--- config.mk ---
export PLATFORM = asap7
export DESIGN_NAME = multi_cycle_adder_flat
export DESIGN_NICKNAME = d
export VERILOG_FILES = /design/src/rtl/multi_cycle_adder_if.sv /design/src/rtl/multi_cycle_adder.sv /design/src/flat_wrapper.sv
export SDC_FILE = /design/constraint.sdc
export NUM_CORES = 1
export LEC_CHECK = 0
export ABC_CLOCK_PERIOD_IN_PS = 540
export BUFFER_PORTS_ARGS = -buffer_cell BUFx2_ASAP7_75t_R
export CORE_MARGIN = 1.2
export CORE_UTILIZATION = 45
export CORNER = TC
export CTS_CLUSTER_SIZE = 20
export DETAILED_ROUTE_END_ITERATION = 6
export PLACE_DENSITY_LB_ADDON = 0.05
export SYNTH_ARGS = -nofsm -noshare
export SYNTH_HDL_FRONTEND = slang
export SYNTH_SLANG_ARGS = --single-unit
export TNS_END_PERCENT = 5
--- constraint.sdc ---
# times in ps, capacitances in fF
create_clock -name clk -period 540 [get_ports clk]
set_clock_uncertainty 20 [all_clocks]
set_input_delay 81 -clock clk [delete_from_list [all_inputs] [get_ports clk]]
set_output_delay 81 -clock clk [all_outputs]
set_load 2 [all_outputs]
--- src/rtl/multi_cycle_adder_if.sv ---
// Handshake and data bundle between an operand producer, the digit-serial
// adder and the result consumer.
interface multi_cycle_adder_if #(
  parameter int WIDTH = 16
);
  logic             in_valid;
  logic             in_ready;
  logic [WIDTH-1:0] inp_1;
  logic [WIDTH-1:0] inp_2;
  logic             sub;
  logic             out_valid;
  logic             out_ready;
  logic [WIDTH-1:0] sum;
  logic             carry;
  logic             overflow;

  modport master (
    output in_valid, inp_1, inp_2, sub, out_ready,
    input  in_ready, out_valid, sum, carry, overflow
  );

  modport slave (
    input  in_valid, inp_1, inp_2, sub, out_ready,
    output in_ready, out_valid, sum, carry, overflow
  );
endinterface

--- src/rtl/multi_cycle_adder.sv ---
// Digit-serial adder/subtractor: one DIGIT-bit slice with a registered carry
// walks the operands LSB digit first, with valid/ready on both sides.
module multi_cycle_adder #(
  parameter int WIDTH = 16,
  parameter int DIGIT = 4
) (
  input  logic                clk,
  input  logic                rst_n,
  multi_cycle_adder_if.slave  bus
);

  localparam int NUM_DIGITS = WIDTH / DIGIT;
  localparam int CNT_W      = (NUM_DIGITS > 1) ? $clog2(NUM_DIGITS) : 1;
  localparam logic [CNT_W-1:0] LAST_DIGIT = CNT_W'(NUM_DIGITS - 1);

  typedef enum logic [1:0] {
    IDLE = 2'd0,
    RUN  = 2'd1,
    DONE = 2'd2
  } state_e;

  function automatic logic [DIGIT:0] add_slice(
    input logic [DIGIT-1:0] a,
    input logic [DIGIT-1:0] b,
    input logic             cin
  );
    add_slice = {1'b0, a} + {1'b0, b} + {{DIGIT{1'b0}}, cin};
  endfunction

  // Same-sign operands producing a different-sign result is equivalent to
  // carry-into-MSB differing from carry-out-of-MSB.
  function automatic logic signed_ovf(
    input logic a_msb,
    input logic b_msb,
    input logic s_msb
  );
    signed_ovf = (a_msb == b_msb) && (s_msb != a_msb);
  endfunction

  state_e           state_q, state_d;
  logic [WIDTH-1:0] a_q, a_d;
  logic [WIDTH-1:0] b_q, b_d;
  logic             c_q, c_d;
  logic [CNT_W-1:0] digit_q, digit_d;
  logic [WIDTH-1:0] sum_q, sum_d;
  logic             carry_q, carry_d;
  logic             ovf_q, ovf_d;
  logic [DIGIT:0]   slice_s;

  // State, operand shift registers, running carry and result registers.
  always_ff @(posedge clk or negedge rst_n) begin
    if (!rst_n) begin
      state_q <= IDLE;
      a_q     <= {WIDTH{1'b0}};
      b_q     <= {WIDTH{1'b0}};
      c_q     <= 1'b0;
      digit_q <= {CNT_W{1'b0}};
      sum_q   <= {WIDTH{1'b0}};
      carry_q <= 1'b0;
      ovf_q   <= 1'b0;
    end else begin
      state_q <= state_d;
      a_q     <= a_d;
      b_q     <= b_d;
      c_q     <= c_d;
      digit_q <= digit_d;
      sum_q   <= sum_d;
      carry_q <= carry_d;
      ovf_q   <= ovf_d;
    end
  end

  // Next-state and datapath: operands shift right so the slice always sees bit 0.
  always_comb begin
    state_d = state_q;
    a_d     = a_q;
    b_d     = b_q;
    c_d     = c_q;
    digit_d = digit_q;
    sum_d   = sum_q;
    carry_d = carry_q;
    ovf_d   = ovf_q;
    slice_s = add_slice(a_q[DIGIT-1:0], b_q[DIGIT-1:0], c_q);

    case (state_q)
      IDLE: begin
        if (bus.in_valid) begin
          state_d = RUN;
          a_d     = bus.inp_1;
          b_d     = bus.sub ? ~bus.inp_2 : bus.inp_2;
          c_d     = bus.sub;
          digit_d = {CNT_W{1'b0}};
        end else begin
          state_d = IDLE;
        end
      end
      RUN: begin
        a_d = a_q >> DIGIT;
        b_d = b_q >> DIGIT;
        c_d = slice_s[DIGIT];
        for (int i = 0; i < NUM_DIGITS; i++) begin
          if (digit_q == CNT_W'(i)) begin
            sum_d[i*DIGIT +: DIGIT] = slice_s[DIGIT-1:0];
          end else begin
            sum_d[i*DIGIT +: DIGIT] = sum_q[i*DIGIT +: DIGIT];
          end
        end
        if (digit_q == LAST_DIGIT) begin
          state_d = DONE;
          digit_d = {CNT_W{1'b0}};
          carry_d = slice_s[DIGIT];
          ovf_d   = signed_ovf(a_q[DIGIT-1], b_q[DIGIT-1], slice_s[DIGIT-1]);
        end else begin
          state_d = RUN;
          digit_d = digit_q + CNT_W'(1);
        end
      end
      DONE: begin
        if (bus.out_ready) begin
          state_d = IDLE;
        end else begin
          state_d = DONE;
        end
      end
      default: begin
        state_d = IDLE;
      end
    endcase
  end

  assign bus.in_ready  = (state_q == IDLE);
  assign bus.out_valid = (state_q == DONE);
  assign bus.sum       = sum_q;
  assign bus.carry     = carry_q;
  assign bus.overflow  = ovf_q;

endmodule

--- src/flat_wrapper.sv ---
// flat-port wrapper written by rule: the top's interface ports become plain ports
module multi_cycle_adder_flat 
#(
  parameter int WIDTH = 16,
  parameter int DIGIT = 4
)
  (clk, rst_n, bus_in_valid, bus_inp_1, bus_inp_2, bus_sub, bus_out_ready, bus_in_ready, bus_out_valid, bus_sum, bus_carry, bus_overflow);
  multi_cycle_adder_if #(.WIDTH(WIDTH)) bus_i ();
  input  logic clk;
  input  logic rst_n;
  input wire logic [$bits(bus_i.in_valid)-1:0] bus_in_valid;
  input wire logic [$bits(bus_i.inp_1)-1:0] bus_inp_1;
  input wire logic [$bits(bus_i.inp_2)-1:0] bus_inp_2;
  input wire logic [$bits(bus_i.sub)-1:0] bus_sub;
  input wire logic [$bits(bus_i.out_ready)-1:0] bus_out_ready;
  output wire logic [$bits(bus_i.in_ready)-1:0] bus_in_ready;
  output wire logic [$bits(bus_i.out_valid)-1:0] bus_out_valid;
  output wire logic [$bits(bus_i.sum)-1:0] bus_sum;
  output wire logic [$bits(bus_i.carry)-1:0] bus_carry;
  output wire logic [$bits(bus_i.overflow)-1:0] bus_overflow;
  assign bus_i.in_valid = bus_in_valid;
  assign bus_i.inp_1 = bus_inp_1;
  assign bus_i.inp_2 = bus_inp_2;
  assign bus_i.sub = bus_sub;
  assign bus_i.out_ready = bus_out_ready;
  assign bus_in_ready = bus_i.in_ready;
  assign bus_out_valid = bus_i.out_valid;
  assign bus_sum = bus_i.sum;
  assign bus_carry = bus_i.carry;
  assign bus_overflow = bus_i.overflow;
  multi_cycle_adder #(.WIDTH(WIDTH), .DIGIT(DIGIT)) u_core (.clk(clk), .rst_n(rst_n), .bus(bus_i));
endmodule
==> out/qor.csv, run 1 <==
stage,metric,value,unit
global_routing,largest net degree at the start of global routing,56,
sta,unrepaired setup endpoints after global routing,no,
routing,length of routed wiring on M2,301,um
layout,number of nets in the layout,441,
power_and_ir_drop,pwr/cell area,14100,nW/um^2
worst_setup_path,master of the slowest instance on the critical path,DFFASRHQNx1_ASAP7_75t_R,
yosys,Synth area leaders,"DFFASRHQNx1_ASAP7_75t_R, AOI21x1_ASAP7_75t_R, XNOR2x2_ASAP7_75t_R",
yosys,sequential cell area fraction in the yosys report,46.2,%
worst_setup_path,data required time at the worst endpoint,439,ps
worst_setup_path,delay of the slowest critical-path stage,138,ps
sta,transition time at the pin with the least slew margin,257,ps
worst_setup_path,arrival time at the worst endpoint,334,ps
routing,count of antenna-violating nets left after detailed routing,0,
die,total core area,96.6,sq um
routing,detailed-route wire length per cell,1.68,um
layout,ANT cells,0,
placement,routability congestion estimate from global placement,0.544,
worst_setup_path,kind of end point of the critical path,output pin,
sta,ratio of final minimum period to clock period,80.5,%
yosys,most frequently used cell type in the post-synthesis netlist,DFFASRHQNx1_ASAP7_75t_R,
power_and_ir_drop,Static Leakage,30.5,nW
sta,timing-limited maximum frequency,2.30,GHz
hold_path,worst min-delay path class,primary input to flip-flop,
routing,M3 Wirelength,394,um
routing,DRC violations left,0,
layout,ratio of cells with drive above 1 in the final layout,32.5,%
global_routing,Congestion Overflow GR,0,
yosys,Synth top area share,46.2,%
routing,max layer used,M5,
worst_setup_path,kind of critical path,flip-flop to output pin,
layout,number of fillers in the final layout,560,
die,die extent in y,12.4,um
run_status,outcome,"finished, final reports clean",
die,starting density of the core,46.7,%
clocking,total clock sinks,55,
worst_setup_path,list of cells traversed by the critical path,"INVx2, AND2x2, BUFx2",
routing,DR pass1 iterations,2,
sta,number of pins exceeding their max-slew limit in the final report,0,
power_and_ir_drop,highest ir drop seen on vdd,0.00460,V
yosys,largest area contributor in the synthesized netlist,DFFASRHQNx1_ASAP7_75t_R,
placement,placed inst area,51.4,sq um
clocking,TritonCTS clock tree,done,
layout,synth-to-layout area growth,15.7,%
clocking,TritonCTS buffer count,5,
sta,setup TNS after final layout,0,ps
sta,fin crit period,435,ps
yosys,cell area after synthesis,45.1,sq um
worst_setup_path,Buf/Inv on CP,2,
routing,detailed-route vias per instance,6.14,
yosys,number of distinct library cells after synthesis,31,
layout,fin area,52.2,sq um
placement,Port-buffer cells,56,
sta,Rel. slew slack,19.7,%
die,Die Outline Area,154,sq um
clocking,number of H-tree branching levels,2,
clocking,number of buffers on the longest clock path,2,
yosys,async set-reset flop share out of synthesis,100,%
global_routing,wire length of the first global-routing pass,1290,um
routing,Detailed Route Iter0 Violations,74,
clocking,root buffer cell,BUFx2_ASAP7_75t_R,
clocking,post-CTS setup buffer count,0,
worst_setup_path,largest fanout on the critical path,21,
global_routing,via count of the first global-routing pass,2813,
global_routing,Total GRT Usage,6.48,%
clocking,cts repair resizes,0,
run,number of maximum-capacitance violations,0,
placement,Detailed Place HPWL,561,um
yosys,Mean Syn Cell Area,0.147,sq um
yosys,Post-synth top flop,DFFASRHQNx1_ASAP7_75t_R,
worst_setup_path,cell class contributing the biggest share of worst-path delay,flip-flops,
routing,M4 wire length,65,um
die,I/O pin count,57,
clocking,register clock-pin slew on the reported worst setup and hold paths,48,ps
yosys,top cells by instance count after synthesis,"DFFASRHQNx1_ASAP7_75t_R, INVx1_ASAP7_75t_R, AOI21x1_ASAP7_75t_R",
routing,via count,2915,
clocking,number of buffers inserted by hold repair at cts,0,
yosys,flop and latch count out of synthesis,55,
die,FP Rows,36,
die,DIE WIDTH,12.4,um
worst_setup_path,Critical Path Start Type,flip-flop,
clocking,"Clk Latency, worst-skew pair",60,ps
sta,count of endpoints failing setup in the final report,0,
sta,Final Hold Fails,0,
yosys,total number of yosys warnings,1,
routing,overall routed net length,797,um
yosys,number of cells produced by synthesis,308,
layout by cell type, fill, tap and decap left out, types with 2 or more instances in the layout:
cell type and n:
BUFx2_ASAP7_75t_R 61, DFFASRHQNx1_ASAP7_75t_R 55, TIEHIx1_ASAP7_75t_R 55, INVx1_ASAP7_75t_R 46, AOI21x1_ASAP7_75t_R 26, OA21x2_ASAP7_75t_R 20, NAND2x1_ASAP7_75t_R 20, XNOR2x2_ASAP7_75t_R 17
AND3x1_ASAP7_75t_R 14, AO21x1_ASAP7_75t_R 13, OA211x2_ASAP7_75t_R 13, OR3x1_ASAP7_75t_R 13, NOR2x1_ASAP7_75t_R 10, AO32x1_ASAP7_75t_R 5, AND2x2_ASAP7_75t_R 4, OAI22x1_ASAP7_75t_R 4
MAJx2_ASAP7_75t_R 4, INVx2_ASAP7_75t_R 3, OR4x1_ASAP7_75t_R 3, OAI21x1_ASAP7_75t_R 2, XOR2x2_ASAP7_75t_R 2, NOR3x1_ASAP7_75t_R 2, FAx1_ASAP7_75t_R 2
power by group:
group / internal [W] / total, W / switching, W
clock: 0.0000243 / 0.0000625 / 0.0000382
sequential: 0.000204 / 0.000258 / 0.0000541
combinational: 0.000203 / 0.000416 / 0.000213
through the flow:
stage                     worst slack [ps]  hold WS, ps  util [%]  instances  total power [W]
after detailed placement               164         36.8      53.2        467         0.000682
after CTS                              106         13.6      54.1        475         0.000741
after floorplan                        257         34.6         -        362         0.000643
final                                  105         14.8      54.1        475         0.000736
after global placement                 166         36.3      53.2        467         0.000678
after global routing                  92.4         10.4      54.1        475         0.000770
routing by layer:
metal | up-vias | track usage (%)
M7 | - | 0
M6 | 0 | 0
M5 | 0 | 2.00
M4 | 31 | 2.07
M3 | 128 | 13.2
M2 | 1623 | 14.4
M1 | 1133 | -
flip-flops by register name, indices dropped and copies added, names as in the netlist:
| name | flops |
|---|---|
| u_core.b_q | 16 |
| u_core.bus.overflow | 1 |
| u_core.bus.carry | 1 |
| u_core.state_q | 2 |
| u_core.digit_q | 2 |
| u_core.a_q | 16 |
| u_core.c_q | 1 |
| u_core.bus.sum | 16 |
kinds of logic after synthesis:
family | share of synthesized area [%]
other | 0.0969
adder cells (fa/ha/maj) | 2.07
flip-flops | 46.2
AND/OR/NAND/NOR | 14.0
buffers and inverters | 10.1
AO/OA/AOI/OAI | 20.8
XOR/XNOR | 6.75
worst reg2reg max path, delay by kind of cell, from the launching register on:
family | cells | stage delay, ps
DFF | 1 | 138
and+or+nand+nor | 1 | 80
buffers and inverters | 2 | 78
AOI/OAI and AO/OA | 1 | 58
path summary, 6_finish.rpt:
kind,cells after the start,slack [ps],endpoint,start
min in group asynchronous,1,36,u_core.bus.sum[2]$_DFFE_PN0P_,rst_n
worst max-delay path,3,105,bus_out_valid,u_core.state_q[1]$_DFF_PN0_
worst max register to register,4,153,u_core.digit_q[1]$_DFFE_PN0P_,u_core.state_q[1]$_DFF_PN0_
max in group asynchronous,1,402,u_core.b_q[4]$_DFFE_PN0P_,rst_n
worst min register to register,1,34,u_core.b_q[14]$_DFFE_PN0P_,u_core.b_q[14]$_DFFE_PN0P_
worst min-delay path,2,15,u_core.a_q[12]$_DFFE_PN0P_,bus_inp_1[12]
final cells by class:
class	instances	area, sq um	share of cell area [%]
flip-flops and latches	55	20.8	39.9
multi-input cells	179	19.7	37.7
repair buffers	57	4.17	7.99
tie cells	55	2.41	4.61
inverters	49	2.19	4.19
well taps	72	2.10	4.02
clock buffers	7	0.744	1.42
clock inverters	1	0.0729	0.140
Power figures use the tool's default switching activity.
==> inputs of run 2 (changes only) <==
ABC_CLOCK_PERIOD_IN_PS = 420   (was 540)
clock period = 420 ps   (was 540 ps; I/O delays follow)
==> run 2 against run 1 <==
- non-clock buffer count grew 7
- clock power grew 27%
- via count rose by 0.58%
- sequential power rose by 26%
- routed wire length shrank 1.0%
- hold slack worse by 9.7 ps
- critical path depth stayed put
- sequential share of layout area down 0.41 points
- cell count grew 1.5%
- die area stayed put
- cell area increased by 1.0%
- combinational power up 30%
- critical path type unchanged
- highest routed layer unchanged
==> out/qor.csv, run 2 (synthesis results as in run 1) <==
stage,metric,value,unit
run_status,outcome,"finished, final reports clean",
global_routing,largest net degree at the start of global routing,56,
worst_setup_path,kind of critical path,flip-flop to output pin,
worst_setup_path,data required time at the worst endpoint,337,ps
die,starting density of the core,46.7,%
die,DIE WIDTH,12.4,um
routing,DR pass1 iterations,4,
die,die extent in y,12.4,um
clocking,number of buffers on the longest clock path,2,
routing,count of antenna-violating nets left after detailed routing,0,
sta,transition time at the pin with the least slew margin,244,ps
placement,placed cells,469,
routing,via count,2932,
sta,fin crit period,323,ps
layout,ANT cells,0,
global_routing,via count of the first global-routing pass,2835,
placement,Port-buffer cells,56,
sta,Rel. slew slack,23.8,%
worst_setup_path,reg2reg end,u_core.b_q[9]$_DFFE_PN0P_,
clocking,total clock sinks,55,
run,number of maximum-capacitance violations,0,
hold_path,startpoint of the most critical hold path,bus_inp_2[14],
clocking,number of H-tree branching levels,2,
sta,count of endpoints failing setup in the final report,0,
die,Die Outline Area,154,sq um
clocking,TritonCTS clock tree,done,
routing,M3 Wirelength,395,um
routing,overall routed net length,789,um
worst_setup_path,kind of end point of the critical path,output pin,
clocking,"Clk Latency, worst-skew pair",58,ps
routing,Detailed Route Iter0 Violations,89,
hold_path,worst min-delay path class,primary input to flip-flop,
worst_setup_path,arrival time at the worst endpoint,240,ps
sta,ratio of final minimum period to clock period,76.8,%
global_routing,wire length of the first global-routing pass,1320,um
placement,placed inst area,51.6,sq um
routing,length of routed wiring on M2,292,um
routing,detailed-route vias per instance,6.08,
clocking,cts repair resizes,0,
layout,"top library cells by usage in the layout, fill and taps aside","BUFx2_ASAP7_75t_R, DFFASRHQNx1_ASAP7_75t_R, TIEHIx1_ASAP7_75t_R, INVx1_ASAP7_75t_R, AOI21x1_ASAP7_75t_R",
sta,final-layout worst hold slack,5.08,ps
routing,detailed-route wire length per cell,1.64,um
routing,M4 wire length,69,um
clocking,register clock-pin slew on the reported worst setup and hold paths,49,ps
global_routing,Congestion Overflow GR,0,
power_and_ir_drop,highest ir drop seen on vdd,0.00558,V
clocking,TritonCTS buffer count,5,
placement,Detailed Place HPWL,565,um
hold_path,destination of the worst hold path,u_core.b_q[14]$_DFFE_PN0P_,
clocking,root buffer cell,BUFx2_ASAP7_75t_R,
worst_setup_path,Critical Path Start Type,flip-flop,
worst_setup_path,startpoint of the lowest-slack register-to-register path,u_core.state_q[0]$_DFF_PN0_,
sta,timing-limited maximum frequency,3.10,GHz
power_and_ir_drop,Static Leakage,31.2,nW
worst_setup_path,depth of the worst register-to-register path,5,
layout,count of non-filler cells in the finished layout,482,
die,I/O pin count,57,
layout,number of nets in the layout,448,
layout,synth-to-layout area growth,16.9,%
worst_setup_path,r2r setup slk,109,ps
die,FP Rows,36,
die,total core area,96.6,sq um
sta,setup TNS after final layout,0,ps
worst_setup_path,largest fanout on the critical path,19,
sta,Final Hold Fails,0,
hold_path,worst hold path cell count,3,
power_and_ir_drop,pwr/cell area,17900,nW/um^2
sta,unrepaired setup endpoints after global routing,no,
power_and_ir_drop,total power after layout,0.000946,W
placement,routability congestion estimate from global placement,0.531,
layout,fin area,52.8,sq um
layout,"leading cell type in the layout, fill and taps excluded",BUFx2_ASAP7_75t_R,
global_routing,Total GRT Usage,6.58,%
sta,number of pins exceeding their max-slew limit in the final report,0,
layout,ratio of cells with drive above 1 in the final layout,33.7,%
routing,DRC violations left,0,
[run 2: cell count changes in the layout (fill, tap and decap cells not counted)]
| cell | previous run | this run |
|---|---|---|
| BUFx2_ASAP7_75t_R | 61 | 66 |
| BUFx3_ASAP7_75t_R | 1 | 3 |
[run 2: repair_timing]
action,4_1_cts,5_1_grt
hold buffers,5,0
hold endpoints to repair,5,0
setup buffers,0,0
[run 2: how the worst max path moves through the flow]
stage / start / depth (start not counted) / end / slack (ps)
floorplan: u_core.c_q$_DFFE_PN0P_ / 7 / u_core.bus.sum[2]$_DFFE_PN0P_ / 137
global placement: u_core.state_q[0]$_DFF_PN0_ / 5 / u_core.b_q[9]$_DFFE_PN0P_ / 125
detailed placement: u_core.a_q[0]$_DFFE_PN0P_ / 8 / u_core.c_q$_DFFE_PN0P_ / 121
CTS: u_core.state_q[1]$_DFF_PN0_ / 3 / bus_in_ready / 96
global route: u_core.state_q[1]$_DFF_PN0_ / 3 / bus_in_ready / 89
finish: u_core.state_q[1]$_DFF_PN0_ / 3 / bus_in_ready / 97
[run 2: report_power, final]
group	internal, W	leakage (nW)	switching, W
clock	0.0000312	0.964	0.0000480
combinational	0.000263	20.6	0.000279
sequential	0.000262	9.59	0.0000626
total	0.000556	31.2	0.000390
[run 2: critical path, cell delays in order (launching register included)]
cell and delay, ps:
DFFASRHQNx1_ASAP7_75t_R 77, BUFx3_ASAP7_75t_R 43, AND2x4_ASAP7_75t_R 34, BUFx2_ASAP7_75t_R 23
[run 2: area by class of cell]
type	instances	area (sq um)
Timing Repair Buffer	64	4.71
Sequential cell	55	20.8
Clock buffer	7	0.744
Fill cell	587	43.8
Multi-Input combinational cell	179	19.7
Tap cell	72	2.10
Tie cell	55	2.41
Inverter	49	2.19
Clock inverter	1	0.0729
[run 2: per-layer routing]
layer | vias to the layer above | part of all wire, % | GRT usage, %
M1 | 1147 | - | -
M2 | 1621 | 37 | 14.3
M3 | 133 | 50 | 13.6
M4 | 31 | 8.7 | 2.36
M5 | 0 | 3.9 | 1.84
M6 | 0 | 0 | 0
M7 | - | 0 | 0
[run 2: through the flow]
stage,setup slack [ps],utilization [%]
after global routing,89.0,54.6
after CTS,96.1,54.6
after global placement,125,53.4
after floorplan,137,-
after detailed placement,121,53.4
final,97.5,54.6
==> inputs of run 3 (changes only) <==
ABC_CLOCK_PERIOD_IN_PS = 320   (was 420)
clock period = 320 ps   (was 420 ps; I/O delays follow)
==> run 3 against run 2 <==
- via count up 6.1%
- hold slack worse by 2.2 ps
- sequential power up 31%
- critical path type unchanged
- highest routed layer unchanged
- setup slack worse by 85 ps
- non-clock buffer count up 30
- clock-buffer cell count up 1
- critical path depth unchanged
- die area unchanged
- global-route usage up 0.29 points
- first-iteration DRC count down 16%
==> out/qor.csv, run 3 (synthesis results as in run 1) <==
stage,metric,value,unit
hold_path,worst min-delay path class,primary input to flip-flop,
worst_setup_path,arrival time at the worst endpoint,239,ps
worst_setup_path,depth of the worst register-to-register path,7,
layout,synth-to-layout area growth,21.9,%
clocking,root buffer cell,BUFx2_ASAP7_75t_R,
worst_setup_path,kind of critical path,flip-flop to output pin,
routing,DR pass1 iterations,3,
layout,"leading cell type in the layout, fill and taps excluded",BUFx2_ASAP7_75t_R,
global_routing,Congestion Overflow GR,0,
routing,Detailed Route Iter0 Violations,75,
hold_path,worst hold path cell count,4,
worst_setup_path,kind of end point of the critical path,output pin,
layout,final cell utilization of the core,57.0,%
layout,number of nets in the layout,478,
routing,overall routed net length,840,um
run,number of maximum-capacitance violations,0,
clocking,"Clk Latency, worst-skew pair",59,ps
worst_setup_path,largest fanout on the critical path,19,
sta,setup TNS after final layout,0,ps
sta,number of pins exceeding their max-slew limit in the final report,0,
run_status,outcome,"finished, final reports clean",
power_and_ir_drop,highest ir drop seen on vdd,0.00737,V
clocking,register clock-pin slew on the reported worst setup and hold paths,48,ps
clocking,number of buffers inserted by hold repair at cts,30,
power_and_ir_drop,pwr/cell area,22900,nW/um^2
clocking,number of H-tree branching levels,2,
routing,detailed-route wire length per cell,1.64,um
placement,placed cells,473,
global_routing,via count of the first global-routing pass,3013,
routing,detailed-route vias per instance,6.07,
sta,unrepaired setup endpoints after global routing,no,
die,DIE WIDTH,12.4,um
sta,Rel. slew slack,68.4,%
clocking,TritonCTS clock tree,done,
global_routing,largest net degree at the start of global routing,29,
die,total core area,96.6,sq um
clocking,TritonCTS buffer count,5,
sta,fin crit period,307,ps
die,I/O pin count,57,
sta,ratio of final minimum period to clock period,96.0,%
placement,Detailed Place HPWL,584,um
sta,transition time at the pin with the least slew margin,101,ps
sta,count of endpoints failing setup in the final report,0,
die,FP Rows,36,
layout,number of fillers in the final layout,556,
die,die extent in y,12.4,um
sta,Final Hold Fails,0,
clocking,total clock sinks,55,
sta,timing-limited maximum frequency,3.25,GHz
global_routing,wire length of the first global-routing pass,1380,um
layout,count of non-filler cells in the finished layout,512,
global_routing,Total GRT Usage,6.86,%
worst_setup_path,data required time at the worst endpoint,252,ps
clocking,post-CTS setup buffer count,0,
placement,routability congestion estimate from global placement,0.537,
sta,final-layout worst hold slack,2.83,ps
die,Die Outline Area,154,sq um
power_and_ir_drop,Static Leakage,33.6,nW
layout,ANT cells,0,
routing,count of antenna-violating nets left after detailed routing,0,
clocking,cts repair resizes,0,
layout,"top library cells by usage in the layout, fill and taps aside","BUFx2_ASAP7_75t_R, DFFASRHQNx1_ASAP7_75t_R, TIEHIx1_ASAP7_75t_R, INVx1_ASAP7_75t_R, AOI21x1_ASAP7_75t_R",
layout,ratio of cells with drive above 1 in the final layout,38.2,%
placement,Port-buffer cells,56,
clocking,number of buffers on the longest clock path,2,
worst_setup_path,Critical Path Start Type,flip-flop,
routing,via count,3110,
routing,DRC violations left,0,
die,starting density of the core,46.7,%
run 3: power by group:
group,switching (W),leakage (nW),internal [W]
logic,0.000374,23.2,0.000360
registers,0.0000822,9.59,0.000344
clock network,0.0000627,0.784,0.0000352
run 3: final cells by class:
class	count	area, sq um	share of cell area, %
multi-input cells	179	19.7	35.8
tie cells	55	2.41	4.37
inverters	49	2.19	3.98
well taps	72	2.10	3.82
flip-flops and latches	55	20.8	37.9
clock buffers	8	0.714	1.30
repair buffers	94	7.07	12.9
run 3: final timing paths:
kind	startpoint	to	slack, ps
setup / recovery	u_core.state_q[1]$_DFF_PN0_	bus_in_ready	13
hold / removal	bus_inp_1[1]	u_core.a_q[1]$_DFFE_PN0P_	3
setup reg to reg	u_core.c_q$_DFFE_PN0P_	u_core.bus.sum[2]$_DFFE_PN0P_	19
hold reg to reg	u_core.b_q[14]$_DFFE_PN0P_	u_core.b_q[14]$_DFFE_PN0P_	34
max in group asynchronous	rst_n	u_core.b_q[12]$_DFFE_PN0P_	195
min in group asynchronous	rst_n	u_core.bus.sum[6]$_DFFE_PN0P_	5
run 3: layer usage:
metal | part of all wire (%) | GRT usage [%] | routed length, um | vias up
M2 | 37 | 14.9 | 311 | 1741
M6 | 0 | 0 | 0 | 0
M4 | 7.6 | 2.23 | 64 | 34
M1 | - | - | - | 1207
M7 | 0 | 0 | 0 | -
M3 | 51 | 14.3 | 431 | 128
M5 | 3.7 | 2.03 | 31 | 0
run 3: per-stage QoR:
stage	total power (W)	setup slack (ps)	cell area, sq um
2_1_floorplan	0.00108	37.4	47.5
3_3_place_gp	0.00116	30.8	52.0
3_5_place_dp	0.00116	23.4	52.0
4_1_cts	0.00127	12.9	54.9
5_1_grt	0.00132	5.23	55.0
6_report	0.00126	12.7	55.0
run 3: critical path, cell delays in order, from the launching register on:
cell,delay [ps]
DFFASRHQNx1_ASAP7_75t_R,77
BUFx3_ASAP7_75t_R,43
AND2x4_ASAP7_75t_R,34
BUFx2_ASAP7_75t_R,23
